`src/rtl/echo_pkg.sv`:
```
// ---------------------------------------------------------------------------
// echo_pkg
// Shared definitions for the echo ring-buffer scheduler:
//   - scheduler state encoding
//   - default ring-buffer geometry and datapath width
//   - default tap delays (0.125 / 0.25 / 0.375 s at 44.1 kHz)
// ---------------------------------------------------------------------------
package echo_pkg;

    localparam int ADDR_W_DEF = 15;
    localparam int DATA_W_DEF = 16;
    localparam int NTAPS_DEF  = 3;
    localparam int RD_LAT_DEF = 1;

    localparam logic [ADDR_W_DEF-1:0] TAP_DELAY_0 = 15'd5512;
    localparam logic [ADDR_W_DEF-1:0] TAP_DELAY_1 = 15'd11025;
    localparam logic [ADDR_W_DEF-1:0] TAP_DELAY_2 = 15'd16538;

    typedef enum logic [2:0] {
        ST_IDLE  = 3'd0,
        ST_WRITE = 3'd1,
        ST_READ  = 3'd2,
        ST_DRAIN = 3'd3,
        ST_DONE  = 3'd4,
        ST_CLEAR = 3'd5
    } echo_state_e;

endpackage

```
`src/rtl/echo_rd_pipe.sv`:
```
// ---------------------------------------------------------------------------
// echo_rd_pipe
// RD_LAT-deep shift register carrying {valid, idx, zero_flag} for each read
// slot so the tap strobe lines up with the BRAM read data. Disabled taps ride
// the pipe with zero_flag set and come out with data forced to 0.
//
// Ports:
//   clk, reset          clock, synchronous active-high reset (flushes pipe)
//   issue_valid_i       a tap slot is being issued this cycle
//   issue_idx_i         index of the issued tap
//   issue_zero_i        tap is disabled: output data must be 0
//   mem_dout_i          BRAM read data (valid RD_LAT cycles after issue)
//   tap_valid_o         aligned tap strobe
//   tap_idx_o           aligned tap index (0 when not valid)
//   tap_data_o          tap sample (0 when not valid or tap disabled)
// ---------------------------------------------------------------------------
module echo_rd_pipe #(
    parameter int DATA_W = 16,
    parameter int TAP_W  = 2,
    parameter int RD_LAT = 1
) (
    input  logic              clk,
    input  logic              reset,
    input  logic              issue_valid_i,
    input  logic [TAP_W-1:0]  issue_idx_i,
    input  logic              issue_zero_i,
    input  logic [DATA_W-1:0] mem_dout_i,
    output logic              tap_valid_o,
    output logic [TAP_W-1:0]  tap_idx_o,
    output logic [DATA_W-1:0] tap_data_o
);

    logic [RD_LAT-1:0]            vld_q;
    logic [RD_LAT-1:0]            zero_q;
    logic [RD_LAT-1:0][TAP_W-1:0] idx_q;

    always_ff @(posedge clk) begin
        if (reset) begin
            vld_q  <= '0;
            zero_q <= '0;
            idx_q  <= '0;
        end else begin
            vld_q[0]  <= issue_valid_i;
            zero_q[0] <= issue_zero_i;
            idx_q[0]  <= issue_idx_i;
            for (int i = 1; i < RD_LAT; i++) begin
                vld_q[i]  <= vld_q[i-1];
                zero_q[i] <= zero_q[i-1];
                idx_q[i]  <= idx_q[i-1];
            end
        end
    end

    always_comb begin
        tap_valid_o = vld_q[RD_LAT-1];
        tap_idx_o   = vld_q[RD_LAT-1] ? idx_q[RD_LAT-1] : '0;
        tap_data_o  = (vld_q[RD_LAT-1] && !zero_q[RD_LAT-1]) ? mem_dout_i : '0;
    end

endmodule

```
`src/rtl/echo_tap_scheduler.sv`:
```
// ---------------------------------------------------------------------------
// echo_tap_scheduler
// Sole master of the single-port echo ring-buffer BRAM. For every accepted
// sample: one write at wr_ptr, then one read slot per tap at
// (wr_ptr - delay_i), taps returned in index order, then frame_done.
//
// Build option: RINGBUF_CLEAR_EN -- after reset, sweep zeros through the
// whole ring buffer (CLEAR state) before accepting samples.
//
// Ports:
//   clk, reset                 clock, synchronous active-high reset
//   sample_valid/ready/in      input sample handshake and data
//   tap_delay, tap_enable      per-tap delay / enable, latched on accept
//   mem_en/we/addr/din/dout    BRAM port
//   tap_valid/idx/data         delayed tap samples to the mixer
//   frame_done                 pulse after the last tap of a frame
//   wr_ptr                     address of the next sample write
//
// state | meaning
// ------+--------------------------------------------------------------
// IDLE  | ready for a sample
// WRITE | write latched sample at wr_ptr
// READ  | one tap slot per cycle (read if enabled, idle slot otherwise)
// DRAIN | wait RD_LAT cycles for the last read data
// DONE  | frame_done, advance wr_ptr
// CLEAR | zero-fill sweep after reset (RINGBUF_CLEAR_EN builds only)
// ---------------------------------------------------------------------------
module echo_tap_scheduler
    import echo_pkg::*;
#(
    parameter int ADDR_W = ADDR_W_DEF,
    parameter int DATA_W = DATA_W_DEF,
    parameter int NTAPS  = NTAPS_DEF,
    parameter int RD_LAT = RD_LAT_DEF,
    parameter int TAP_W  = (NTAPS > 1) ? $clog2(NTAPS) : 1
) (
    input  logic                    clk,
    input  logic                    reset,
    input  logic                    sample_valid,
    output logic                    sample_ready,
    input  logic [DATA_W-1:0]       sample_in,
    input  logic [NTAPS*ADDR_W-1:0] tap_delay,
    input  logic [NTAPS-1:0]        tap_enable,
    output logic                    mem_en,
    output logic                    mem_we,
    output logic [ADDR_W-1:0]       mem_addr,
    output logic [DATA_W-1:0]       mem_din,
    input  logic [DATA_W-1:0]       mem_dout,
    output logic                    tap_valid,
    output logic [TAP_W-1:0]        tap_idx,
    output logic [DATA_W-1:0]       tap_data,
    output logic                    frame_done,
    output logic [ADDR_W-1:0]       wr_ptr
);

    localparam logic [2:0] S_IDLE  = ST_IDLE;
    localparam logic [2:0] S_WRITE = ST_WRITE;
    localparam logic [2:0] S_READ  = ST_READ;
    localparam logic [2:0] S_DRAIN = ST_DRAIN;
    localparam logic [2:0] S_DONE  = ST_DONE;
`ifdef RINGBUF_CLEAR_EN
    localparam logic [2:0] S_CLEAR = ST_CLEAR;
    localparam logic [2:0] S_RESET = S_CLEAR;
`else
    localparam logic [2:0] S_RESET = S_IDLE;
`endif

    localparam logic [TAP_W-1:0] LAST_SLOT  = TAP_W'(NTAPS - 1);
    localparam logic [1:0]       DRAIN_INIT = 2'(RD_LAT - 1);

    logic [2:0]              state_q,  state_d;
    logic [ADDR_W-1:0]       wr_ptr_q, wr_ptr_d;
    logic [DATA_W-1:0]       sample_q, sample_d;
    logic [NTAPS*ADDR_W-1:0] delay_q,  delay_d;
    logic [NTAPS-1:0]        en_q,     en_d;
    logic [TAP_W-1:0]        slot_q,   slot_d;
    logic [1:0]              drain_q,  drain_d;
`ifdef RINGBUF_CLEAR_EN
    logic [ADDR_W-1:0]       clr_q,    clr_d;
`endif

    logic [ADDR_W-1:0] cur_delay;
    logic              cur_en;
    logic              issue_valid;
    logic              issue_zero;

    always_comb begin
        state_d  = state_q;
        wr_ptr_d = wr_ptr_q;
        sample_d = sample_q;
        delay_d  = delay_q;
        en_d     = en_q;
        slot_d   = slot_q;
        drain_d  = drain_q;
`ifdef RINGBUF_CLEAR_EN
        clr_d    = clr_q;
`endif
        case (state_q)
            S_IDLE: begin
                if (sample_valid) begin
                    sample_d = sample_in;
                    delay_d  = tap_delay;
                    en_d     = tap_enable;
                    state_d  = S_WRITE;
                end
            end
            S_WRITE: begin
                slot_d  = '0;
                state_d = S_READ;
            end
            S_READ: begin
                if (slot_q == LAST_SLOT) begin
                    drain_d = DRAIN_INIT;
                    state_d = S_DRAIN;
                end else begin
                    slot_d = slot_q + 1'b1;
                end
            end
            S_DRAIN: begin
                if (drain_q == 2'd0) begin
                    state_d = S_DONE;
                end else begin
                    drain_d = drain_q - 1'b1;
                end
            end
            S_DONE: begin
                wr_ptr_d = wr_ptr_q + 1'b1;
                state_d  = S_IDLE;
            end
`ifdef RINGBUF_CLEAR_EN
            S_CLEAR: begin
                if (clr_q == '1) begin
                    state_d = S_IDLE;
                end else begin
                    clr_d = clr_q + 1'b1;
                end
            end
`endif
            default: state_d = S_IDLE;
        endcase
    end

    always_ff @(posedge clk) begin
        if (reset) begin
            state_q  <= S_RESET;
            wr_ptr_q <= '0;
            sample_q <= '0;
            delay_q  <= '0;
            en_q     <= '0;
            slot_q   <= '0;
            drain_q  <= '0;
`ifdef RINGBUF_CLEAR_EN
            clr_q    <= '0;
`endif
        end else begin
            state_q  <= state_d;
            wr_ptr_q <= wr_ptr_d;
            sample_q <= sample_d;
            delay_q  <= delay_d;
            en_q     <= en_d;
            slot_q   <= slot_d;
            drain_q  <= drain_d;
`ifdef RINGBUF_CLEAR_EN
            clr_q    <= clr_d;
`endif
        end
    end

    // Select the latched delay/enable of the tap owning the current slot.
    always_comb begin
        cur_delay = '0;
        cur_en    = 1'b0;
        for (int i = 0; i < NTAPS; i++) begin
            if (slot_q == TAP_W'(i)) begin
                cur_delay = delay_q[i*ADDR_W +: ADDR_W];
                cur_en    = en_q[i];
            end
        end
    end

    always_comb begin
        mem_en      = 1'b0;
        mem_we      = 1'b0;
        mem_addr    = '0;
        mem_din     = '0;
        issue_valid = 1'b0;
        issue_zero  = 1'b0;
        case (state_q)
            S_WRITE: begin
                mem_en   = 1'b1;
                mem_we   = 1'b1;
                mem_addr = wr_ptr_q;
                mem_din  = sample_q;
            end
            S_READ: begin
                // A disabled tap still consumes its slot and emits a zero pulse.
                issue_valid = 1'b1;
                if (cur_en) begin
                    mem_en   = 1'b1;
                    mem_addr = wr_ptr_q - cur_delay;
                end else begin
                    issue_zero = 1'b1;
                end
            end
`ifdef RINGBUF_CLEAR_EN
            S_CLEAR: begin
                mem_en   = 1'b1;
                mem_we   = 1'b1;
                mem_addr = clr_q;
            end
`endif
            default: ;
        endcase
    end

    assign sample_ready = (state_q == S_IDLE);
    assign frame_done   = (state_q == S_DONE);
    assign wr_ptr       = wr_ptr_q;

    echo_rd_pipe #(
        .DATA_W (DATA_W),
        .TAP_W  (TAP_W),
        .RD_LAT (RD_LAT)
    ) u_rd_pipe (
        .clk           (clk),
        .reset         (reset),
        .issue_valid_i (issue_valid),
        .issue_idx_i   (slot_q),
        .issue_zero_i  (issue_zero),
        .mem_dout_i    (mem_dout),
        .tap_valid_o   (tap_valid),
        .tap_idx_o     (tap_idx),
        .tap_data_o    (tap_data)
    );

endmodule

```
`config.mk`:
```
export PLATFORM = ihp-sg13g2
export DESIGN_NAME = echo_tap_scheduler
export DESIGN_NICKNAME = d
export VERILOG_FILES = /design/src/rtl/echo_pkg.sv /design/src/rtl/echo_rd_pipe.sv /design/src/rtl/echo_tap_scheduler.sv
export SDC_FILE = /design/constraint.sdc
export NUM_CORES = 1
export LEC_CHECK = 0
export BUFFER_PORTS_ARGS = -buffer_cell sg13g2_buf_2
export CORE_ASPECT_RATIO = 1.75
export CORE_UTILIZATION = 56
export CTS_BUF_LIST = sg13g2_buf_8
export DETAILED_ROUTE_END_ITERATION = 6
export HOLD_SLACK_MARGIN = 0.08
export PLACE_DENSITY_LB_ADDON = 0.08
export SLEW_MARGIN = 10
export SYNTH_ARGS = -nofsm -noshare
export SYNTH_HDL_FRONTEND = slang
export SYNTH_SLANG_ARGS = --single-unit
```
`constraint.sdc`:
```
create_clock -name clk -period 2.3 [get_ports clk]
set_input_delay 0 -clock clk [delete_from_list [all_inputs] [get_ports clk]]
set_output_delay 0 -clock clk [all_outputs]
set_load 0.02 [all_outputs]
```
---- Word level (Yosys, flattened, before mapping) ----
Index checks and enable logic that the tools add are counted.
operators by class
  bitwise gates (word level) .............. 1
  add/sub/neg operators ................... 4
  reductions and logical operators ........ 12
  equality and inequality tests ........... 11
  muxes and demuxes ....................... 25
operator list
  kind                                            count
  2-to-1 mux 15 bit                               4
  2-to-1 mux 16 bit                               2
  case mux 15 bit (2 select lines)                1
  adder 15 x 1 -> 15 bit (second input constant)  1
  subtractor 15 bit                               1
  case mux 3 bit (4 select lines)                 1
  != test 2 bit (second input constant)           5
  2-to-1 mux 3 bit                                3
  2-to-1 mux 2 bit                                4
  case mux 2 bit (2 select lines)                 2
  2-to-1 mux 1 bit                                7
  == test 3 x 2 -> 1 bit (second input constant)  2
  AND reduction 3 bit                             2
  zero test 2 bit                                 2
  AND reduction 2 bit                             2
  nonzero test 2 bit                              2
  == test 3 x 1 -> 1 bit (second input constant)  1
  == test 3 bit (second input constant)           1
  zero test 3 bit                                 1
  adder 2 x 1 -> 2 bit (second input constant)    1
  == test 2 x 1 -> 1 bit (second input constant)  1
  == test 2 bit (second input constant)           1
  case mux 1 bit (2 select lines)                 1
  OR reduction 2 bit                              1
  other kinds (4)                                 4
storage, ports and cells
  logic and storage cells ................. 63
  register bits ........................... 90

---- Logic depth before layout (Yosys ltp) ----
Gate-level depths: netlist of the first run.
  word-level depth ........................ 7
  mapped depth ............................ 14
  gate-level depth less buffers ........... 12

---- Modules after synthesis ----
From an unflattened synthesis of the first run, not the netlist that was laid out.
unflattened totals
  cells, all modules ...................... 699
  area total of the unflattened synthesis .. 9,898.7 µm²
by module, submodules not included
  module              times used  area each (µm²)  cells an instance
  echo_tap_scheduler  1           9,459.6          670
  echo_rd_pipe        1           439.1            29

---- Worst setup path after synthesis of the first run ----
No wires, ideal clock.
  kind .................................... flip-flop to output port
  start ................................... reg slot_q[0]
  end ..................................... out mem_addr[14]
  slack ................................... 0.092 ns
  data required time ...................... 2.300 ns
  cell stages (with the launch flop) ...... 14
  arrival time ............................ 2.208 ns
  buffers on the path ..................... 1
  path through ............................ dfrbpq_1 -> buf_16 -> mux2_1 -> a22oi_1 -> a221oi_1 -> a21o_1 -> a221oi_1 -> a221oi_1 -> or3_1 -> a221oi_1 -> nor2_1 -> a221oi_1 -> a21o_1 -> nand4_1
on the way
  longest elaborated chain between the ends .. 7
  elaborated cells on any way between the ends .. 12
  classes of those cells .................. 1 x add/sub; 2 x eq/ne; 8 x mux; 1 x reduce/logical
RTL lines
  what                                RTL line                   source
  start: declaration                  echo_tap_scheduler.sv:76   logic [TAP_W-1:0] slot_q, slot_d;
  start signal: assignment            echo_tap_scheduler.sv:161  slot_q <= slot_d;
  zero test 2 bit                     echo_tap_scheduler.sv:174  if (slot_q == TAP_W'(i)) begin
  2-to-1 mux 15 bit (3 in a row)      echo_tap_scheduler.sv:174
  subtractor 15 bit                   echo_tap_scheduler.sv:200  mem_addr = wr_ptr_q - cur_delay;
  2-to-1 mux 15 bit *                 echo_tap_scheduler.sv:198  if (cur_en) begin
  case mux 15 bit (2 select lines) *  echo_tap_scheduler.sv:188  case (state_q)
  end: declaration                    echo_tap_scheduler.sv:46   output logic [ADDR_W-1:0] mem_addr,
Every way passes the cells marked *; elsewhere a longest branch is shown, timed or not.

---- Worst setup path in the final report of the first run ----
Ends and elaborated chain as after synthesis.

==> key figures, run 1 <==
Outcome
  • Outcome: finished, violations left
  • Failing checks: fanout limit, setup timing

Yosys
  • Flops & latches, synth: 90
  • Synth warn: 1
  • Post-Syn Instances: 676
  • Main flop type after synthesis: dfrbpq_1
  • Synth area leaders: dfrbpq_1, nand2_1, a21oi_1, and2_1, buf_1
  • Cell taking the most area after synthesis: dfrbpq_1
  • Synthesized area: 9716 um2
  • Area share of the largest cell type after synthesis: 45.38%
  • Sequential fraction of the synthesis area: 45.38%
  • Average size of a mapped cell: 14.37 um2
  • Unique masters post-synth: 30

Die
  • Die area: 28160 um2
  • Chip width: 134.6 um
  • Row count: 45
  • Tap Count: 0
  • Top-level port count: 152
  • Die H: 209.3 um
  • Initial core utilization: 57.77%
  • Core ar.: 16820 um2

Clocking
  • Clock sink count: 90
  • CTS Buffer Depth: 2
  • H-tree depth: 4
  • CTS buffer count: 17
  • Clock-pin slew on the worst setup and hold paths: 30 ps
  • Clock root cell: buf_8
  • CTS tree: built
  • Clock Latency Late Sink: 230 ps

Worst setup path
  • Startpoint types: flip-flop
  • Endpoint class of the critical path: output pin
  • CP arrival: 2540 ps
  • CP max FO: 5
  • Critical R2R Capture: wr_ptr[14]
  • Reg2reg setup slack: 210 ps
  • Worst reg2reg path startpoint: state_q[0]
  • Critical path required time: 2300 ps
  • Worst Path Class, Setup: reg -> out
  • R2R cell count: 12

Timing
  • Slew @ Worst Pin: 333.2 ps
  • Min cycle time layout: 2544 ps
  • Final Hold Viols: 0
  • Worst setup margin: -244.1 ps
  • Unrepaired setup endpoints after global routing: true
  • Max_slew headroom: 86.71%
  • Final period util: 110.6%
  • Pins Over Slew Limit: 0
  • Clock skew: 6.087 ps
  • Setup TNS: -1092 ps
  • Peak Freq: 0.3931 GHz
  • Worst hold slack: 139.7 ps
  • Final setup fails: 6
  • Max-fanout violation count: 1

Detailed routing
  • DRT Metal2 WL: 14410 um
  • Metal4 WL: 2083 um
  • First-iteration detailed-routing DRC count: 356
  • DR WL/cell: 24.65 um
  • First drt pass iteration count: 5
  • Routed WL: 26410 um
  • Via density: 5.701
  • Metal3 WL: 9884 um
  • Post-DRT Antenna Nets: 0
  • Vias: 6106
  • Remaining DRCs: 0

Final layout
  • Multi-input logic area: 4765 um2
  • Net count, final: 1150
  • Antenna cell count: 0
  • Share of cells above drive strength 1: 18.77%
  • Fill cells: 662
  • Area grow syn2layout: 42.67%
  • Reg area: 4411 um2

Power
  • Pleak: 0.2892 uW
  • VDD IR-drop max: 5540 uV
  • Power per Cell Area: 309.9 nW/um2

Placed design
  • Buffers on Ports: 151
  • RePlAce Congestion: 0.5702
  • Dpl hpwl: 18780 um

Global routing
  • Number of global-route vias before repair: 5885
  • Largest net degree at the start of global routing: 17
  • Initial antenna violation count: 0
  • First-pass GRT wire length: 39980 um
  • GRT overflow: 0
  • Tot GR Track Use: 12.46%

Hold path
  • Hold wc startpoint: reset
  • WHS Path Cells: 3
  • Worst min-delay path class: in -> reg
  • Endpoint, Worst Hold: wr_ptr[0]

Run
  • Maxcap violations: 0
## metrics by stage
stage | total power, uW | cells | area [um2] | utilization, % | setup WS [ps]
finish | 4295 | 1071 | 13860 | 82.42 | -244.1
global route | 4451 | 1071 | 13860 | 82.42 | -478.2
CTS | 4222 | 1063 | 13720 | 81.59 | -196.5
detailed placement | 3173 | 943 | 11890 | 70.70 | -42.88
global placement | 3140 | 943 | 11890 | 70.70 | 34.10
floorplan | 2912 | 765 | 10360 | - | 91.86
## worst max-delay path by stage
stage              start      endpoint
2_1_floorplan  slot_q[0]  mem_addr[14]
3_5_place_dp   slot_q[0]  mem_addr[14]
4_1_cts        slot_q[0]  mem_addr[14]
5_1_grt        slot_q[0]  mem_addr[14]
3_3_place_gp   slot_q[0]  mem_addr[14]
6_report       slot_q[0]  mem_addr[14]
## critical path: stages (launching register included)
cell	delay (ps)
dfrbpq_2	230
buf_8	100
mux2_1	150
a22oi_1	140
buf_2	140
nor2_2	50
or2_1	130
a221oi_1	180
buf_2	130
nor3_2	50
or2_1	140
a221oi_1	180
nor2_1	100
a221oi_1	210
buf_1	120
buf_1	70
nand2_1	40
nand4_1	50
buf_2	100
## layout make-up
type / count / area share (%)
multi-input combinational: 508 / 34.37
inverter: 22 / 0.8639
sequential: 90 / 31.82
clock buffer: 17 / 2.893
tie: 90 / 4.712
timing repair buffer: 338 / 25.10
clock inverter: 6 / 0.2356
## registers in the layout (all words and copies together), names as in the netlist
signal	flops
state_q	3
delay_q	45
u_rd_pipe.tap_valid_o	1
wr_ptr	15
u_rd_pipe.zero_q	1
sample_q	16
u_rd_pipe.idx_q	2
en_q	3
slot_q	2
drain_q	2
## per-layer routing
layer	vias up	part of all wire, %	track usage [%]
Metal1	3025	-	-
Metal2	2734	55	34.43
Metal4	8	7.9	0.9087
Metal3	339	37	16.34
Metal5	-	0.095	0
## cell usage after synthesis, types with 2 or more instances
master,instances
nand2_1,156
dfrbpq_1,90
a21oi_1,87
buf_1,50
and2_1,47
nor2_1,42
o21ai_1,33
inv_1,22
a22oi_1,21
xnor2_1,19
mux2_1,16
nand3_1,13
a21o_1,12
nor2b_1,11
nor3_1,8
a221oi_1,7
nand3b_1,7
xor2_1,7
nor4_1,4
or2_1,4
or3_1,4
buf_2,3
nand2b_1,3
nand4_1,3
and4_1,2
## repair_timing
| item | CTS | global route |
|---|---|---|
| setup endpoints to repair | 5 | 9 |
| cloned | 0 | 0 |
| gates resized for setup | 8 | 25 |
| setup buffers | 28 | 12 |
| pin swaps | 12 | 25 |
| hold buffers | 70 | 0 |
| hold endpoints to repair | 65 | 0 |
## cells in the final DEF (no fill, tap or decap), types with 8 or more instances in the layout
cell type      synthesis  layout
inv_1                 22      28
nand2_1              156     155
o21ai_1               33      33
nand3_1               13      13
and2_1                47      46
mux2_1                16      16
a21oi_1               87      84
nor2b_1               11      10
dfrbpq_1              90      89
tiehi                  1      90
a21o_1                12      11
buf_2                  3     167
dlygate4sd3_1          0      70
buf_8                  0      22
xnor2_1               19      19
nor2_1                42      40
a22oi_1               21      21
buf_1                 50      95
nor3_1                 8       8
## power by group
group	internal, uW	switching (uW)	total (uW)
clock network	546	401	947
logic	461	547	1010
registers	2280	56.5	2340
total	3290	1000	4300
## cell families after synthesis
kind of cell	synth area share, %
AOI/OAI and AO/OA	16.16
xor gates and xnor gates	3.885
buffers and inverters	5.864
DFF	45.38
muxes	2.988
other	0.07470
and+or+nand+nor	25.64
No activity file was read; power rests on OpenSTA's default activity.
==> run 2: changes to the inputs <==
--- a/config.mk
+++ b/config.mk
@@ -15,4 +15,5 @@
 export SLEW_MARGIN = 10
 export SYNTH_ARGS = -nofsm -noshare
 export SYNTH_HDL_FRONTEND = slang
+export SYNTH_HIERARCHICAL = 1
 export SYNTH_SLANG_ARGS = --single-unit
==> run 2 against run 1 <==
Effect of this change: the run still ends with fanout limit, setup timing unresolved; hold slack improved by 72 ps; first-iteration DRC count increased by 26%; sequential power about the same; sequential share of layout area decreased by 0.14 points; non-clock buffer count increased by 1; combinational power about the same; fmax increased by 3.7%; critical endpoint unchanged; highest routed layer unchanged.
==> key figures, run 2 <==
Outcome
  • Outcome: finished, violations left
  • Failing checks: fanout limit, setup timing

Timing
  • Clock skew: 8.179 ps
  • Max-fanout violation count: 1
  • Final period util: 106.6%
  • Final setup fails: 5
  • Final Hold Viols: 0
  • Slew @ Worst Pin: 396.5 ps
  • Min cycle time layout: 2453 ps
  • Max_slew headroom: 84.19%
  • Pins Over Slew Limit: 0
  • Worst setup margin: -152.9 ps
  • Unrepaired setup endpoints after global routing: true
  • Peak Freq: 0.4077 GHz

Global routing
  • Initial antenna violation count: 0
  • GRT overflow: 0
  • Tot GR Track Use: 12.72%
  • First-pass GRT wire length: 41230 um
  • Number of global-route vias before repair: 6062
  • Largest net degree at the start of global routing: 17

Detailed routing
  • First drt pass iteration count: 5
  • Routed WL: 26930 um
  • DRT Metal2 WL: 14440 um
  • Post-DRT Antenna Nets: 0
  • Vias: 6273
  • Metal3 WL: 10050 um
  • Via density: 5.771
  • DR WL/cell: 24.77 um
  • Remaining DRCs: 0
  • Metal4 WL: 2424 um
  • First-iteration detailed-routing DRC count: 449

Die
  • Row count: 46
  • Initial core utilization: 57.02%
  • Core ar.: 17360 um2
  • Die area: 28580 um2
  • Top-level port count: 152
  • Tap Count: 0
  • Die H: 210.9 um
  • Chip width: 135.5 um

Clocking
  • CTS tree: built
  • CTS buffer count: 17
  • Clock Latency Late Sink: 230 ps
  • Clock root cell: buf_8
  • Clock sink count: 90
  • CTS Buffer Depth: 2
  • H-tree depth: 4
  • Clock-pin slew on the worst setup and hold paths: 30 ps

Power
  • Pleak: 0.3120 uW
  • Tot Pwr: 4292 uW
  • Clock network power share: 22.2%
  • Seq pwr share: 54.5%
  • Psw: 1001 uW
  • VDD IR-drop max: 5656 uV
  • Power per Cell Area: 308.1 nW/um2
  • Net Sw Frac: 23.33%
  • P_int: 3290 uW
  • Logic pwr share: 23.4%

Yosys
  • Flops & latches, synth: 90
  • Synth area leaders: dfrbpq_1, nand2_1, a21oi_1, buf_1, and2_1
  • Top post-synthesis cells by count: nand2_1, dfrbpq_1, a21oi_1
  • Sequential fraction of the synthesis area: 44.54%
  • Cell taking the most area after synthesis: dfrbpq_1
  • Synthesized area: 9899 um2
  • Post-Syn Instances: 699
  • Unique masters post-synth: 32
  • Area share of the largest cell type after synthesis: 44.54%
  • Top-count cell post-synth: nand2_1
  • Main flop type after synthesis: dfrbpq_1
  • Synth warn: 4
  • Average size of a mapped cell: 14.16 um2

Worst setup path
  • CP max stage delay: 240 ps
  • Worst path cell trace: buf_8 > mux2_1 > a22oi_1 > buf_2 > a22oi_1 > a221oi_1 > o21ai_1 > buf_2 > a21oi_2 > a221oi_1 > buf_2 > o21ai_1 > nand4_1 > mux2_1 > nand4_1 > buf_2
  • Reg2reg setup slack: 250 ps
  • R2R cell count: 11
  • Worst reg2reg path startpoint: state_q[1]
  • Critical path's most frequent cell: buf_2
  • Critical R2R Capture: wr_ptr[14]
  • CP max FO: 6
  • Worst Path Class, Setup: reg -> out
  • CP arrival: 2450 ps
  • Slowest cell on crit path: a221oi_1
  • Endpoint class of the critical path: output pin
  • Critical path required time: 2300 ps
  • Startpoint types: flip-flop

Hold path
  • WHS Path Cells: 3
  • Endpoint, Worst Hold: tap_data[13]
  • Worst min-delay path class: in -> out
  • Hold wc startpoint: mem_dout[13]

Placed design
  • Dpl hpwl: 19270 um
  • Buffers on Ports: 151
  • RePlAce Congestion: 0.5537

Final layout
  • Reg with most FFs: delay_q
  • Net count, final: 1166
  • Area grow syn2layout: 40.73%
  • Commonest non-fill, non-tap cell in the layout: nand2_1
  • Share of cells above drive strength 1: 18.40%
  • Max reg flops: 45
  • Antenna cell count: 0
  • Final core utilization: 80.25%
  • Leading cell types in the layout, fill and taps excluded: nand2_1, buf_2, buf_1

Run
  • Maxcap violations: 0
run 2: cell types whose count changed after synthesis, moves of 4 or more:
cell	delta
a21o_1	-6
nor2_1	-4
nor2b_1	+6
nand3_1	+6
and2_1	-6
nand2_1	+15
run 2: metrics by stage:
step	TNS (ps)	hold WS (ps)	instances	cell area (um2)	setup slack, ps
2_1_floorplan	0	52.78	787	10540	310.3
3_3_place_gp	0	171.2	944	11920	94.38
3_5_place_dp	-19.83	175.1	944	11920	-19.83
4_1_cts	-160.4	210.3	1085	13870	-64.88
5_1_grt	-1231	217.5	1087	13930	-281.6
6_report	-513.1	211.3	1087	13930	-152.9
run 2: worst max-delay path, delay by kind of cell (launching register included):
family,cells,cell delay (ps)
buffers and inverters,5,570
multiplexers,2,340
flip-flops,1,210
AND/OR/NAND/NOR,2,270
AO/OA/AOI/OAI,7,840
run 2: worst max-delay path by stage:
stage	cells after the start	startpoint	slack [ps]	endpoint
5_1_grt	16	slot_q[0]	-280	mem_addr[14]
6_report	16	slot_q[0]	-150	mem_addr[14]
3_3_place_gp	16	slot_q[0]	90	mem_addr[14]
2_1_floorplan	15	state_q[1]	310	wr_ptr[14]
3_5_place_dp	16	slot_q[0]	-20	mem_addr[14]
4_1_cts	15	slot_q[0]	-60	mem_addr[14]
run 2: cell type report:
class | count | area [um2]
timing repair buffer | 339 | 3453
fill | 742 | 3429
sequential | 90 | 4413
tie | 90 | 653.2
inverter | 22 | 121.6
clock buffer | 17 | 401.0
multi-input combinational | 523 | 4857
clock inverter | 6 | 32.66
run 2: layer usage:
metal   share of wire [%]  vias up  track usage, %
Metal5              0.022        -               0
Metal4                9.0        2           1.591
Metal3                 37      341           16.32
Metal2                 54     2862           34.87
Metal1                  -     3068               -
run 2: cells by family after synthesis:
logic type / Yosys count / synth area share (%)
AO/OA/AOI/OAI: 155 / 15.30
XOR/XNOR: 25 / 3.666
buffers and inverters: 84 / 6.507
flip-flops: 90 / 44.54
multiplexers: 15 / 2.768
other: 2 / 0.1466
AND/OR/NAND/NOR: 328 / 27.07
run 2: power by group through the flow:
stage               clock (uW)  sequential, uW  combinational [uW]
finish                     951            2340                1000
global route              1010            2340                1090
CTS                        962            2340                 935
detailed placement           0            2360                 807
global placement             0            2350                 777
floorplan                    0            2330                 585
run 2: what timing repair did:
| action | in CTS | in global routing |
|---|---|---|
| hold buffers | 68 | 0 |
| endpoints found under the setup margin | 6 | 10 |
| pin swaps | 19 | 19 |
| hold endpoints to repair | 73 | 0 |
| resized for setup | 10 | 14 |
| setup buffers | 50 | 13 |
==> run 3: changes to the inputs <==
--- a/config.mk
+++ b/config.mk
@@ -6,8 +6,10 @@
 export NUM_CORES = 1
 export LEC_CHECK = 0
 export BUFFER_PORTS_ARGS = -buffer_cell sg13g2_buf_2
+export CELL_PAD_IN_SITES_DETAIL_PLACEMENT = 1
+export CELL_PAD_IN_SITES_GLOBAL_PLACEMENT = 1
 export CORE_ASPECT_RATIO = 1.75
-export CORE_UTILIZATION = 56
+export CORE_UTILIZATION = 42
 export CTS_BUF_LIST = sg13g2_buf_8
 export DETAILED_ROUTE_END_ITERATION = 6
 export HOLD_SLACK_MARGIN = 0.08
==> run 3 against run 2 <==
Effect of this change: clock power is 0.8% higher; register-to-register slack worse by 30 ps; total power is 0.41% lower; sequential cell count stayed put; largest power group unchanged; worst setup slack worse by 20 ps; design area is 1.7% lower; wire length is 4.9% higher; hold slack worse by 2.8 ps; the run still ends with fanout limit, setup timing unresolved; core utilization is 21 points lower; fmax is 0.81% lower.
==> key figures, run 3 (synthesized netlist as in run 2, its figures left out) <==
Placed design
  • Area after DPL: 11940 um2
  • Buffers on Ports: 151
  • Dpl hpwl: 21150 um
  • RePlAce Congestion: 0.5351
  • Setup WS pre-CTS: -54.41 ps

Final layout
  • Area grow syn2layout: 38.27%
  • Share of cells above drive strength 1: 17.98%
  • Leading cell types in the layout, fill and taps excluded: nand2_1, buf_2, tiehi
  • Reg with most FFs: delay_q
  • Net count, final: 1136
  • Commonest non-fill, non-tap cell in the layout: nand2_1
  • Antenna cell count: 0
  • Final Instance Area: 13690 um2
  • Fill cells: 1673
  • Max reg flops: 45

Die
  • Core ar.: 23180 um2
  • Die area: 35970 um2
  • Die H: 238.1 um
  • Row count: 53
  • Chip width: 151.1 um
  • Top-level port count: 152
  • Initial core utilization: 42.72%
  • Tap Count: 0

Detailed routing
  • First drt pass iteration count: 4
  • Remaining DRCs: 0
  • Routed WL: 28230 um
  • Via density: 5.611
  • Vias: 5931
  • DR WL/cell: 26.71 um
  • First-iteration detailed-routing DRC count: 351
  • Post-DRT Antenna Nets: 0

Timing
  • Max_slew headroom: 84.57%
  • Max-fanout violation count: 1
  • Pins Over Slew Limit: 0
  • Final Hold Viols: 0
  • Final period util: 107.5%
  • Unrepaired setup endpoints after global routing: true
  • Clock skew: 3.855 ps
  • Worst setup margin: -173.0 ps
  • Min cycle time layout: 2473 ps
  • Peak Freq: 0.4044 GHz
  • Setup TNS: -603.0 ps
  • Final setup fails: 4
  • Slew @ Worst Pin: 386.8 ps

Outcome
  • Failing checks: fanout limit, setup timing
  • Outcome: finished, violations left

Worst setup path
  • Critical R2R Capture: wr_ptr[14]
  • CP max FO: 8
  • CP arrival: 2470 ps
  • Reg2reg setup slack: 220 ps
  • Startpoint types: flip-flop
  • Worst reg2reg path startpoint: state_q[1]
  • CP bufs+invs: 4
  • Critical path required time: 2300 ps
  • Delay-heaviest family, CP: compound AO/OA/AOI/OAI gates
  • R2R cell count: 11
  • Endpoint class of the critical path: output pin
  • Slowest cell on crit path: a221oi_1
  • Worst Path Class, Setup: reg -> out
  • Worst path cell trace: mux2_2 > a22oi_1 > a221oi_1 > a221oi_1 > o21ai_1 > buf_1 > nand3_1 > a221oi_1 > buf_2 > buf_2 > o21ai_1 > nand3_1 > nand2b_1 > nand4_1 > buf_2
  • CP max stage delay: 270 ps

Clocking
  • Clock root cell: buf_8
  • CTS Buffer Depth: 2
  • Clock-pin slew on the worst setup and hold paths: 30 ps
  • Clock sink count: 90
  • Clock Latency Late Sink: 230 ps
  • CTS buffer count: 17
  • CTS tree: built
  • H-tree depth: 4

Global routing
  • Initial antenna violation count: 0
  • Number of global-route vias before repair: 6004
  • Largest net degree at the start of global routing: 17
  • Tot GR Track Use: 10.44%
  • First-pass GRT wire length: 42690 um
  • GRT overflow: 0

Hold path
  • Hold wc startpoint: mem_dout[15]
  • Endpoint, Worst Hold: tap_data[15]
  • WHS Path Cells: 3
  • Worst min-delay path class: in -> out

Power
  • Tot Pwr: 4275 uW
  • VDD IR-drop max: 9171 uV
  • Power per Cell Area: 312.3 nW/um2
  • Pleak: 0.5600 uW

Run
  • Maxcap violations: 0
## run 3: how the worst max path moves through the flow
stage / from / endpoint / slack [ps] / depth (start not counted)
finish: slot_q[0] / mem_addr[13] / -170 / 15
floorplan: state_q[1] / wr_ptr[14] / 310 / 15
global route: slot_q[0] / mem_addr[13] / -330 / 15
CTS: slot_q[0] / mem_addr[13] / -100 / 13
detailed placement: slot_q[0] / mem_addr[14] / -50 / 14
global placement: slot_q[0] / mem_addr[13] / 90 / 14
## run 3: area by class of cell
type                            count  area (um2)  share of cell area (%)
Clock inverter                      6       32.66                  0.2386
Clock buffer                       17       401.0                   2.929
Timing Repair Buffer              309        3201                   23.38
Inverter                           22       127.0                  0.9279
Tie cell                           90       653.2                   4.772
Sequential cell                    90        4411                   32.22
Multi-Input combinational cell    523        4863                   35.53
## run 3: per-stage QoR
step / instances / hold slack (ps) / utilization, %
floorplan: 787 / 52.78 / -
global placement: 948 / 171.6 / 51.54
detailed placement: 948 / 177.5 / 51.54
CTS: 1047 / 211.0 / 58.66
global route: 1057 / 218.6 / 59.06
finish: 1057 / 208.6 / 59.06
## run 3: timing repair
| action | CTS | global route |
|---|---|---|
| hold endpoints to repair | 68 | 0 |
| setup buffers | 7 | 10 |
| pin swaps | 18 | 13 |
| gates resized for setup | 9 | 5 |
| endpoints found under the setup margin | 6 | 8 |
| hold buffers | 69 | 0 |
## run 3: power breakdown
group	switching [uW]	internal [uW]
Clock	412	546
Sequential	55.6	2280
Combinational	540	435
Total	1010	3270
## run 3: worst min-delay path, stage by stage
cell and delay [ps]:
buf_2 60, and2_1 60, buf_2 90
## run 3: routing by layer
| layer | wire length [um] | part of all wire, % | GRT usage (%) | vias to the layer above |
|---|---|---|---|---|
| Metal1 | - | - | - | 3018 |
| Metal2 | 16350 | 58 | 28.84 | 2754 |
| Metal3 | 10740 | 38 | 13.98 | 159 |
| Metal4 | 1139 | 4.0 | 0.1814 | 0 |
| Metal5 | 0 | 0 | 0 | - |
